[src/rtl/instr_fetch_if.sv]
// Bus bundle for the instruction prefetch unit: ROM address/data, redirect
// request and the decoder-facing byte window.
interface instr_fetch_if #(
    parameter int WIDTH      = 8,
    parameter int OUTMUL     = 2,
    parameter int ADDR_WIDTH = 16,
    parameter int DEPTH      = 4
);
    logic [ADDR_WIDTH-1:0]           rom_addr;
    logic [WIDTH*OUTMUL-1:0]         rom_data;
    logic                            jmp;
    logic [ADDR_WIDTH-1:0]           jmp_addr;
    logic [$clog2(OUTMUL+1)-1:0]     out_take;
    logic [WIDTH*OUTMUL-1:0]         out_bytes;
    logic [$clog2(DEPTH+1)-1:0]      out_count;
    logic [ADDR_WIDTH-1:0]           out_pc;

    modport master (
        output rom_addr, out_bytes, out_count, out_pc,
        input  rom_data, jmp, jmp_addr, out_take
    );

    modport slave (
        input  rom_addr, out_bytes, out_count, out_pc,
        output rom_data, jmp, jmp_addr, out_take
    );
endinterface

[src/rtl/instr_fetch.sv]
// Instruction prefetch: fetches OUTMUL bytes per cycle from a combinational ROM
// into a circular byte queue and presents the oldest bytes with their PC.
module instr_fetch #(
    parameter int                    WIDTH      = 8,
    parameter int                    OUTMUL     = 2,
    parameter int                    ADDR_WIDTH = 16,
    parameter int                    DEPTH      = 4,
    parameter logic [ADDR_WIDTH-1:0] RESET_ADDR = '0
) (
    input  logic          clk,
    input  logic          rst,
    instr_fetch_if.master bus
);
    localparam int unsigned OM    = OUTMUL;
    localparam int unsigned DP    = DEPTH;
    localparam int          PTR_W = (DEPTH > 1) ? $clog2(DEPTH) : 1;
    localparam int          CNT_W = $clog2(DEPTH + 1);

    logic [WIDTH-1:0]      q [DEPTH];
    logic [ADDR_WIDTH-1:0] fa;
    logic [ADDR_WIDTH-1:0] pc;
    logic [PTR_W-1:0]      head;
    logic [CNT_W-1:0]      count;
    logic                  push;
    logic [CNT_W-1:0]      pop;

    function automatic logic [PTR_W-1:0] wrap(input int unsigned v);
        return PTR_W'(v % DP);
    endfunction

    always_comb begin
        push = (32'(count) + OM <= DP);
        pop  = (CNT_W'(bus.out_take) <= count) ? CNT_W'(bus.out_take) : '0;
    end

    always_ff @(posedge clk) begin
        if (rst) begin
            fa    <= RESET_ADDR;
            pc    <= RESET_ADDR;
            head  <= '0;
            count <= '0;
        end else if (bus.jmp) begin
            fa    <= bus.jmp_addr;
            pc    <= bus.jmp_addr;
            head  <= '0;
            count <= '0;
        end else begin
            if (push) begin
                // Tail is head+count, taken from start-of-cycle state so a
                // same-cycle pop cannot shift where new bytes land.
                for (int unsigned i = 0; i < OM; i++)
                    q[wrap(32'(head) + 32'(count) + i)] <= bus.rom_data[WIDTH*i +: WIDTH];
                fa <= fa + ADDR_WIDTH'(OM);
            end
            head  <= wrap(32'(head) + 32'(pop));
            pc    <= pc + ADDR_WIDTH'(pop);
            count <= count + (push ? CNT_W'(OM) : '0) - pop;
        end
    end

    always_comb begin
        bus.rom_addr  = fa;
        bus.out_pc    = pc;
        bus.out_count = count;
        bus.out_bytes = '0;
        for (int unsigned i = 0; i < OM; i++)
            if (i < 32'(count))
                bus.out_bytes[WIDTH*i +: WIDTH] = q[wrap(32'(head) + i)];
    end
endmodule

[src/flat_wrapper.sv]
// flat-port wrapper written by rule: the top's interface ports become plain ports
module instr_fetch_flat 
#(
    parameter int                    WIDTH      = 8,
    parameter int                    OUTMUL     = 2,
    parameter int                    ADDR_WIDTH = 16,
    parameter int                    DEPTH      = 4,
    parameter logic [ADDR_WIDTH-1:0] RESET_ADDR = '0
)
  (clk, rst, bus_rom_addr, bus_out_bytes, bus_out_count, bus_out_pc, bus_rom_data, bus_jmp, bus_jmp_addr, bus_out_take);
  instr_fetch_if #(.WIDTH(WIDTH), .OUTMUL(OUTMUL), .ADDR_WIDTH(ADDR_WIDTH), .DEPTH(DEPTH)) bus_i ();
  input  logic clk;
  input  logic rst;
  output wire logic [$bits(bus_i.rom_addr)-1:0] bus_rom_addr;
  output wire logic [$bits(bus_i.out_bytes)-1:0] bus_out_bytes;
  output wire logic [$bits(bus_i.out_count)-1:0] bus_out_count;
  output wire logic [$bits(bus_i.out_pc)-1:0] bus_out_pc;
  input wire logic [$bits(bus_i.rom_data)-1:0] bus_rom_data;
  input wire logic [$bits(bus_i.jmp)-1:0] bus_jmp;
  input wire logic [$bits(bus_i.jmp_addr)-1:0] bus_jmp_addr;
  input wire logic [$bits(bus_i.out_take)-1:0] bus_out_take;
  assign bus_rom_addr = bus_i.rom_addr;
  assign bus_out_bytes = bus_i.out_bytes;
  assign bus_out_count = bus_i.out_count;
  assign bus_out_pc = bus_i.out_pc;
  assign bus_i.rom_data = bus_rom_data;
  assign bus_i.jmp = bus_jmp;
  assign bus_i.jmp_addr = bus_jmp_addr;
  assign bus_i.out_take = bus_out_take;
  instr_fetch #(.WIDTH(WIDTH), .OUTMUL(OUTMUL), .ADDR_WIDTH(ADDR_WIDTH), .DEPTH(DEPTH), .RESET_ADDR(RESET_ADDR)) u_core (.clk(clk), .rst(rst), .bus(bus_i));
endmodule
[config.mk]
export PLATFORM = asap7
export DESIGN_NAME = instr_fetch_flat
export DESIGN_NICKNAME = d
export VERILOG_FILES = /design/src/rtl/instr_fetch_if.sv /design/src/rtl/instr_fetch.sv /design/src/flat_wrapper.sv
export SDC_FILE = /design/constraint.sdc
export NUM_CORES = 1
export LEC_CHECK = 0
export BUFFER_PORTS_ARGS = -buffer_cell BUFx2_ASAP7_75t_R
export CAP_MARGIN = 20
export CORE_UTILIZATION = 47
export CORNER = TC
export DETAILED_ROUTE_END_ITERATION = 8
export PLACE_DENSITY = 0.7
export SYNTH_ARGS = -nofsm -noshare
export SYNTH_HDL_FRONTEND = slang
export SYNTH_SLANG_ARGS = --single-unit
[constraint.sdc]
# times in ps, capacitances in fF
create_clock -name clk -period 510 [get_ports clk]
set_input_delay 25.5 -clock clk [delete_from_list [all_inputs] [get_ports clk]]
set_output_delay 25.5 -clock clk [all_outputs]
set_load 2 [all_outputs]
==> results.ini, run 1 <==
[power_and_ir_drop]
swShare_pct = 33.6
pwr-share-comb_pct = 43.0
internal_power_uw = 491
clkPwrFrac_pct = 18.2
switching_power_uw = 248
seqPwrFrac_pct = 38.8
p_per_area_nw_per_um2 = 10100
ir_drop_uv = 2490
p_leak_nw = 64.4

[detailed_routing]
totalWireLength_mm = 1.35
viasPerCell = 6.75
drc = 0
antenna_left = 0
drt_first_pass_iters = 4
wl_per_cell_um = 1.89
initialDrtViolationCount = 79
vias = 4791

[grt]
overflow = 0
grt_max_degree = 57
gr-usage-all-layers_pct = 9.14
grt_pass1_vias = 4568
grt_pass1_wl_mm = 2.12

[worst_setup_path]
max_stage_delay_ps = 79
reg2reg_depth = 9
path_delay_family = simple AND/OR/NAND/NOR gates
cp_data_required_time_ps = 570
crit_type = reg -> reg
r2r_start = u_core.bus.out_count[1]
critPathLaunch = u_core.bus.out_count[1]
cp-endpoint = u_core.bus.out_pc[15]
critPathMaxFanout = 7
r2r_setup_slack_ps = 60
cp_num_buf_inv = 1
critical_path.endpoint_type = flip-flop
crit_chain = AO21x1 -> AO21x1 -> INVx1 -> FAx1 -> OR4x2 -> OR4x1 -> OR4x1 -> OR3x1 -> AO32x1
arrival_ps = 510
regToRegEndpoint = u_core.bus.out_pc[15]
slowest_stage = DFFHQNx1
cp.depth = 9
start_kind = flip-flop

[timing]
tightest_slew_ps = 181
finalHoldViolCount = 0
rsz0062_at_grt = false
clock_skew_ps = 3.87
final.min_clock_period_ps = 450
setup_tns_ps = 0
timing.final.crit_share_pct = 88.2
drv_slew = 0
slew-limit-headroom_pct = 43.5
setup_viol = 0
timing.fmax_mhz = 2220

[cts]
clk_pin_slew_ps = 23
cts_tree = done
cts_root_buf = BUFx4
clock_latency_ps = 63
cts.sinks = 69
cts_buffers = 9
cts_setup_buffers = 0
clockBufferDepth = 2
cts_max_level = 3

[synth]
ys_seq_elements = 69
syn_area_per_cell_um2 = 0.118
ys_seq_area_share_pct = 32.2
syn-instance-count = 528
synth_compound_area_share_pct = 28.0
synth_comb_area_leader = compound AO/OA/AOI/OAI gates
yosysWarningCount = 1
synth.net_count = 567
yosysUniqueCellTypes = 32
synth_xor_area_share_pct = 5.39
syn_area_um2 = 62.5
yosys.area_share.simple_pct = 24.7
synth_fa_ha_area_share_pct = 0.863

[layout]
drive_gt1_share_pct = 47.9
diodes = 0
post-route-util_pct = 56.0
layout.nets = 660
syn_to_final_growth_pct = 16.9

[placed_design]
gp_congestion = 0.560
dp.final_hpwl_um = 997
portBuffers = 87

[die]
fp.dieW_um = 13.5
coreArea_um2 = 130
ios = 88
initial_core_util_pct = 47.9
die_h_um = 13.5
fp-row-count = 42
die_area_um2 = 183

[flow_run]
maxCapViolations = 0

[run_status]
outcome = finished clean

[min_path]
hold_class = in -> reg

metrics by stage:
step                      cells  worst slack [ps]  hold slack [ps]  total power [mW]  cell area, µm²
after floorplan             528              76.1             30.7             0.554            62.5
after global placement      670              70.0             50.9             0.606            69.2
after detailed placement    670              65.3             51.3             0.610            69.2
after CTS                   710              60.8            0.284             0.742            73.1
after global routing        710              49.2            0.138             0.764            73.1
final                       710              60.1             2.39             0.739            73.1
layout make-up:
class / count / area (µm²)
multi-input combinational: 357 / 36.8
sequential: 69 / 20.1
fill: 705 / 57.4
clock inverter: 1 / 0.0729
clock buffer: 15 / 2.03
tap: 84 / 2.45
inverter: 68 / 3.00
timing repair buffer: 116 / 8.53
kinds of logic (layout without fill, tap and decap cells):
group                      count (synthesis)  after routing
AOI/OAI and AO/OA                        161            161
xor gates and xnor gates                  21             21
adders and majority gates                  3              3
buffers and inverters                    102            200
DFF                                       69             69
and+or+nand+nor                          172            172
worst reg2reg max path, delay by kind of cell (launching register included):
family                   cells  stage delay (ps)
buffers and inverters        1               22
AND/OR/NAND/NOR              4              216
adder cells (fa/ha/maj)      1               37
AO/OA/AOI/OAI                3               93
flip-flops                   1               79
cell usage in the layout (no fill, tap or decap), types with 2 or more instances in the layout:
master	instances
AO32x1	13
AND4x1	2
NAND2x1	64
OR2x2	10
AND2x2	43
BUFx10	2
NOR2x1	15
OAI21x1	11
OA211x2	35
INVx1	67
AO21x1	24
OA21x2	53
XNOR2x2	16
XOR2x2	5
AOI21x1	20
FAx1	2
BUFx4	9
BUFx3	5
OR4x1	8
AND3x1	5
INVx3	2
OR3x1	20
OAI22x1	2
DFFHQNx1	68
BUFx2	113
cells in the mapped netlist, drive strengths merged:
cell | n | area share [%]
AO221 | 1 | 0.23
AND4 | 2 | 0.33
XNOR2 | 16 | 4.1
INV | 68 | 4.8
AO31 | 1 | 0.37
OR2 | 10 | 1.4
OAI21 | 11 | 2.1
NAND2 | 65 | 9.2
OR4 | 9 | 1.5
AO21 | 24 | 3.4
XOR2 | 5 | 1.3
FA | 2 | 0.65
NAND3 | 1 | 0.26
OAI22 | 2 | 0.47
BUF | 34 | 4.1
OR5 | 1 | 0.19
AO22 | 1 | 0.21
AND3 | 5 | 0.70
AO32 | 13 | 2.4
AND2 | 43 | 6.0
NOR2 | 15 | 2.1
OA211 | 35 | 6.5
OA21 | 53 | 8.7
AND5 | 1 | 0.19
OR3 | 20 | 2.8
AOI21 | 20 | 3.7
DFFHQN | 69 | 32
MAJ | 1 | 0.21
power by group through the flow:
| stage | logic (mW) | clock network (mW) | registers [mW] |
|---|---|---|---|
| 5_1_grt | 0.332 | 0.141 | 0.291 |
| 3_5_place_dp | 0.315 | 0 | 0.295 |
| 6_report | 0.318 | 0.134 | 0.287 |
| 4_1_cts | 0.319 | 0.135 | 0.288 |
| 3_3_place_gp | 0.312 | 0 | 0.294 |
| 2_1_floorplan | 0.270 | 0 | 0.284 |
registers in the layout (all words and copies together), names as in the netlist:
signal,cells
u_core.q,32
u_core.bus.out_count,3
u_core.bus.rom_addr,16
u_core.head,2
u_core.bus.out_pc,16
routing by layer:
layer	routed length (µm)	part of all wire (%)	track usage (%)
M7	0	0	0
M6	0	0	0
M5	53	3.9	3.23
M4	112	8.3	2.61
M3	686	51	19.4
M2	493	37	19.1
what timing repair did:
item	4_1_cts	5_1_grt
endpoints found under the hold margin	26	0
hold buffers	24	0
resized for setup	0	0
how the worst min path moves through the flow:
stage	cells past startpoint	to	start	slack (ps)
2_1_floorplan	2	u_core.bus.rom_addr[7]	bus_jmp_addr[7]	31
3_3_place_gp	2	u_core.bus.out_pc[14]	bus_jmp_addr[14]	51
3_5_place_dp	2	u_core.bus.rom_addr[9]	bus_jmp_addr[9]	51
4_1_cts	4	u_core.bus.rom_addr[5]	bus_jmp_addr[5]	0.3
5_1_grt	4	u_core.bus.out_pc[3]	bus_jmp_addr[3]	0.1
6_report	4	u_core.bus.out_pc[3]	bus_jmp_addr[3]	2
Note: power is estimated with default switching activity, not from simulation.
==> inputs of run 2 (changes only) <==
--- a/config.mk
+++ b/config.mk
@@ -5,6 +5,7 @@
 export SDC_FILE = /design/constraint.sdc
 export NUM_CORES = 1
 export LEC_CHECK = 0
+export ABC_AREA = 1
 export BUFFER_PORTS_ARGS = -buffer_cell BUFx2_ASAP7_75t_R
 export CAP_MARGIN = 20
 export CORE_UTILIZATION = 47
==> run 2 against run 1 <==
  * Total power down 2.2%
  * Setup slack better by 10 ps
  * Area after synthesis up 3.0%
  * First-iteration DRC count up 23%
  * Critical endpoint is now u_core.bus.out_pc[11]
  * Largest power group unchanged
==> results.ini, run 2 <==
[timing]
rsz0062_at_grt = false
finalHoldViolCount = 0  ; unchanged
slew-limit-headroom_pct = 62.4  ; +19 points
clock_skew_ps = 4.66  ; +0.789 ps
timing.final.crit_share_pct = 86.2  ; -2.0 points
setup_viol = 0  ; unchanged
timing.fmax_mhz = 2270  ; +2.3%
setup_tns_ps = 0  ; unchanged
drv_slew = 0  ; unchanged
tightest_slew_ps = 120  ; -60.3 ps
final.min_clock_period_ps = 440  ; -10.1 ps

[detailed_routing]
drt_first_pass_iters = 4  ; unchanged
vias = 5122  ; +6.9%
drc = 0  ; unchanged
antenna_left = 0  ; unchanged
viasPerCell = 6.77  ; +0.27%
totalWireLength_mm = 1.40  ; +4.1%
initialDrtViolationCount = 97  ; +23%
wl_per_cell_um = 1.85  ; -2.4%

[synth]
syn_area_um2 = 64.4  ; +3.0%
yosysWarningCount = 1  ; unchanged
yosys.area.top_type = DFFHQNx1
yosys-top-cells-count = INVx1, DFFHQNx1, AO21x1
yosysUniqueCellTypes = 32  ; unchanged
synth_area_leaders = DFFHQNx1, AO21x1, NAND2x1
ys_seq_area_share_pct = 31.2  ; -0.95 points
async_reset_ff_share_pct = 0  ; unchanged
synth_top_area_share_pct = 31.2  ; -0.95 points
syn_area_per_cell_um2 = 0.117  ; -1.4%
yosysMostFrequentCell = INVx1
yosys_most_used_dff = DFFHQNx1
ys_seq_elements = 69  ; unchanged
synth.net_count = 591  ; +4.2%
syn-instance-count = 552  ; +4.5%

[layout]
layout.nets = 705  ; +6.8%
diodes = 0  ; unchanged
largest_register = u_core.q
seqCellArea_um2 = 20.1  ; about the same
multi_input_area_um2 = 38.0  ; +3.0%
syn_to_final_growth_pct = 18.2
final_area_um2 = 76.1  ; +4.2%
drive_gt1_share_pct = 38.5  ; -9.5 points
layout_commonest_cell = BUFx2
final_cell_mix = BUFx2, INVx1, DFFHQNx1
num-fill-cells = 723  ; +2.6%
largest_reg_flops = 32  ; unchanged
fin_cells = 757  ; +6.6%

[run_status]
outcome = finished clean

[die]
die_area_um2 = 188  ; +2.6%
fp-row-count = 43  ; +2.4%
initial_core_util_pct = 47.6  ; -0.37 points
ios = 88  ; unchanged
fp.dieW_um = 13.7  ; +1.3%
die_h_um = 13.7  ; +1.3%
coreArea_um2 = 135  ; +3.8%

[worst_setup_path]
start_kind = flip-flop
crit_chain = AO22x1 -> NAND2x1 -> NAND2x1 -> INVx1 -> FAx1 -> NOR2x1 -> NAND2x1 -> NOR2x1 -> NAND2x1 -> NOR2x1 -> AOI21x1 -> OAI21x1 -> AOI21x1 -> BUFx2
arrival_ps = 494  ; -16 ps
cp_data_required_time_ps = 564  ; -6 ps
crit_type = reg -> reg
critPathMaxFanout = 5  ; -2
critical_path.endpoint_type = flip-flop
crit_top_cell = NAND2x1
max_stage_delay_ps = 68  ; -11 ps
slowest_stage = DFFHQNx1
reg2reg_depth = 14  ; +5

[cts]
cts_root_buf = BUFx4
cts.repair.resized = 0  ; unchanged
cts_max_level = 3  ; unchanged
cts_buffers = 9  ; unchanged
cts.sinks = 69  ; unchanged
clk_pin_slew_ps = 24  ; about the same
clockBufferDepth = 2  ; unchanged
cts_setup_buffers = 0  ; unchanged
clock_latency_ps = 64  ; about the same
cts_tree = done

[power_and_ir_drop]
internal_power_uw = 484  ; -1.3%
p_per_area_nw_per_um2 = 9490  ; -6.2%
seqPwrFrac_pct = 37.1  ; -1.7 points
switching_power_uw = 238  ; -4.1%
ir_drop_uv = 2210  ; -11%
swShare_pct = 32.9  ; -0.63 points
p_leak_nw = 65.1  ; +1.0%
clkPwrFrac_pct = 19.5  ; +1.3 points
pwr-share-comb_pct = 43.4  ; +0.4 points

[grt]
grt_pass1_wl_mm = 2.25  ; +6.3%
grt_pass1_vias = 4795  ; +5.0%
overflow = 0  ; unchanged
use_m4_pct = 2.29  ; -0.32 points
m3_usage_pct = 18.0  ; -1.4 points
gr-usage-all-layers_pct = 9.23  ; +0.084 points
gr-usage-m2_pct = 20.9  ; +1.8 points
grt_busiest_layer = M2
grt_max_degree = 31  ; -46%

[min_path]
hold_class = in -> reg
whs_path_depth = 3  ; -1

[flow_run]
maxCapViolations = 0  ; unchanged

[placed_design]
dp.final_hpwl_mm = 1.02  ; +2.5%
gp_congestion = 0.550  ; -1.8%
place_area_um2 = 71.3  ; +3.1%
portBuffers = 87  ; unchanged
dp.cells = 706  ; +5.4%

run 2: cell count changes after synthesis, sizes merged, moves of 13 or more:
cell   change
AND2      -15
AO21      +53
AO22      +13
INV       +20
NOR2      +46
OA21      -20
OA211     -20
OR3       -19
XNOR2     -14
run 2: repair_timing:
item | 4_1_cts | 5_1_grt
hold buffers | 30 | 5
setup endpoints to repair | 0 | 0
hold endpoints to repair | 28 | 5
run 2: final timing paths:
path | startpoint | endpoint | slack [ps]
worst max-delay path | u_core.bus.out_count[1] | u_core.bus.out_pc[11] | 70
worst min-delay path | bus_out_take[0] | u_core.head[0] | 3
worst max register to register | u_core.bus.out_count[1] | u_core.bus.out_pc[11] | 70
worst min register to register | u_core.bus.out_pc[12] | u_core.bus.out_pc[12] | 66
run 2: cells by family (layout without fill, tap and decap cells):
logic type	Yosys count	after routing	synth area share, %
AOI/OAI and AO/OA	183	183	29.8
buffers and inverters	112	231	9.85
adders and majority gates	2	2	0.634
and+or+nand+nor	173	173	25.2
DFF	69	69	31.2
xor gates and xnor gates	13	13	3.26
run 2: per-layer routing:
layer	share of wire, %	wire (µm)	vias to the layer above
M1	-	-	2038
M2	41	573	2735
M3	47	654	279
M4	7.9	111	70
M5	4.3	60	0
M6	0	0	0
M7	0	0	-
run 2: per-stage QoR:
step | setup slack (ps) | total power [mW] | hold WS (ps) | utilization (%)
floorplan | 108 | 0.536 | 32.1 | -
global placement | 97.3 | 0.579 | 50.6 | 52.7
detailed placement | 88.4 | 0.583 | 50.8 | 52.7
CTS | 73.0 | 0.723 | 0.245 | 55.9
global route | 52.2 | 0.747 | 0.498 | 56.2
finish | 70.2 | 0.722 | 3.13 | 56.2
run 2: cell type report:
class | count | share of cell area, %
clock buffers | 14 | 2.68
inverters | 88 | 5.21
clock inverters | 2 | 0.268
repair buffers | 127 | 12.3
well taps | 86 | 3.29
flip-flops and latches | 69 | 26.4
multi-input cells | 371 | 49.9
run 2: worst max-delay path: cells and delay by family (launching register included):
| kind | cells | cell delay (ps) |
|---|---|---|
| buf+inv | 2 | 40 |
| fa+ha+maj | 1 | 38 |
| simple gates | 7 | 194 |
| flops | 1 | 68 |
| compound gates | 4 | 86 |
run 2: power groups by stage:
stage          registers (mW)  clock network (mW)  logic, mW
2_1_floorplan           0.271                   0      0.265
3_3_place_gp            0.274                   0      0.305
3_5_place_dp            0.275                   0      0.308
4_1_cts                 0.268               0.142      0.313
5_1_grt                 0.271               0.147      0.329
6_report                0.268               0.141      0.313
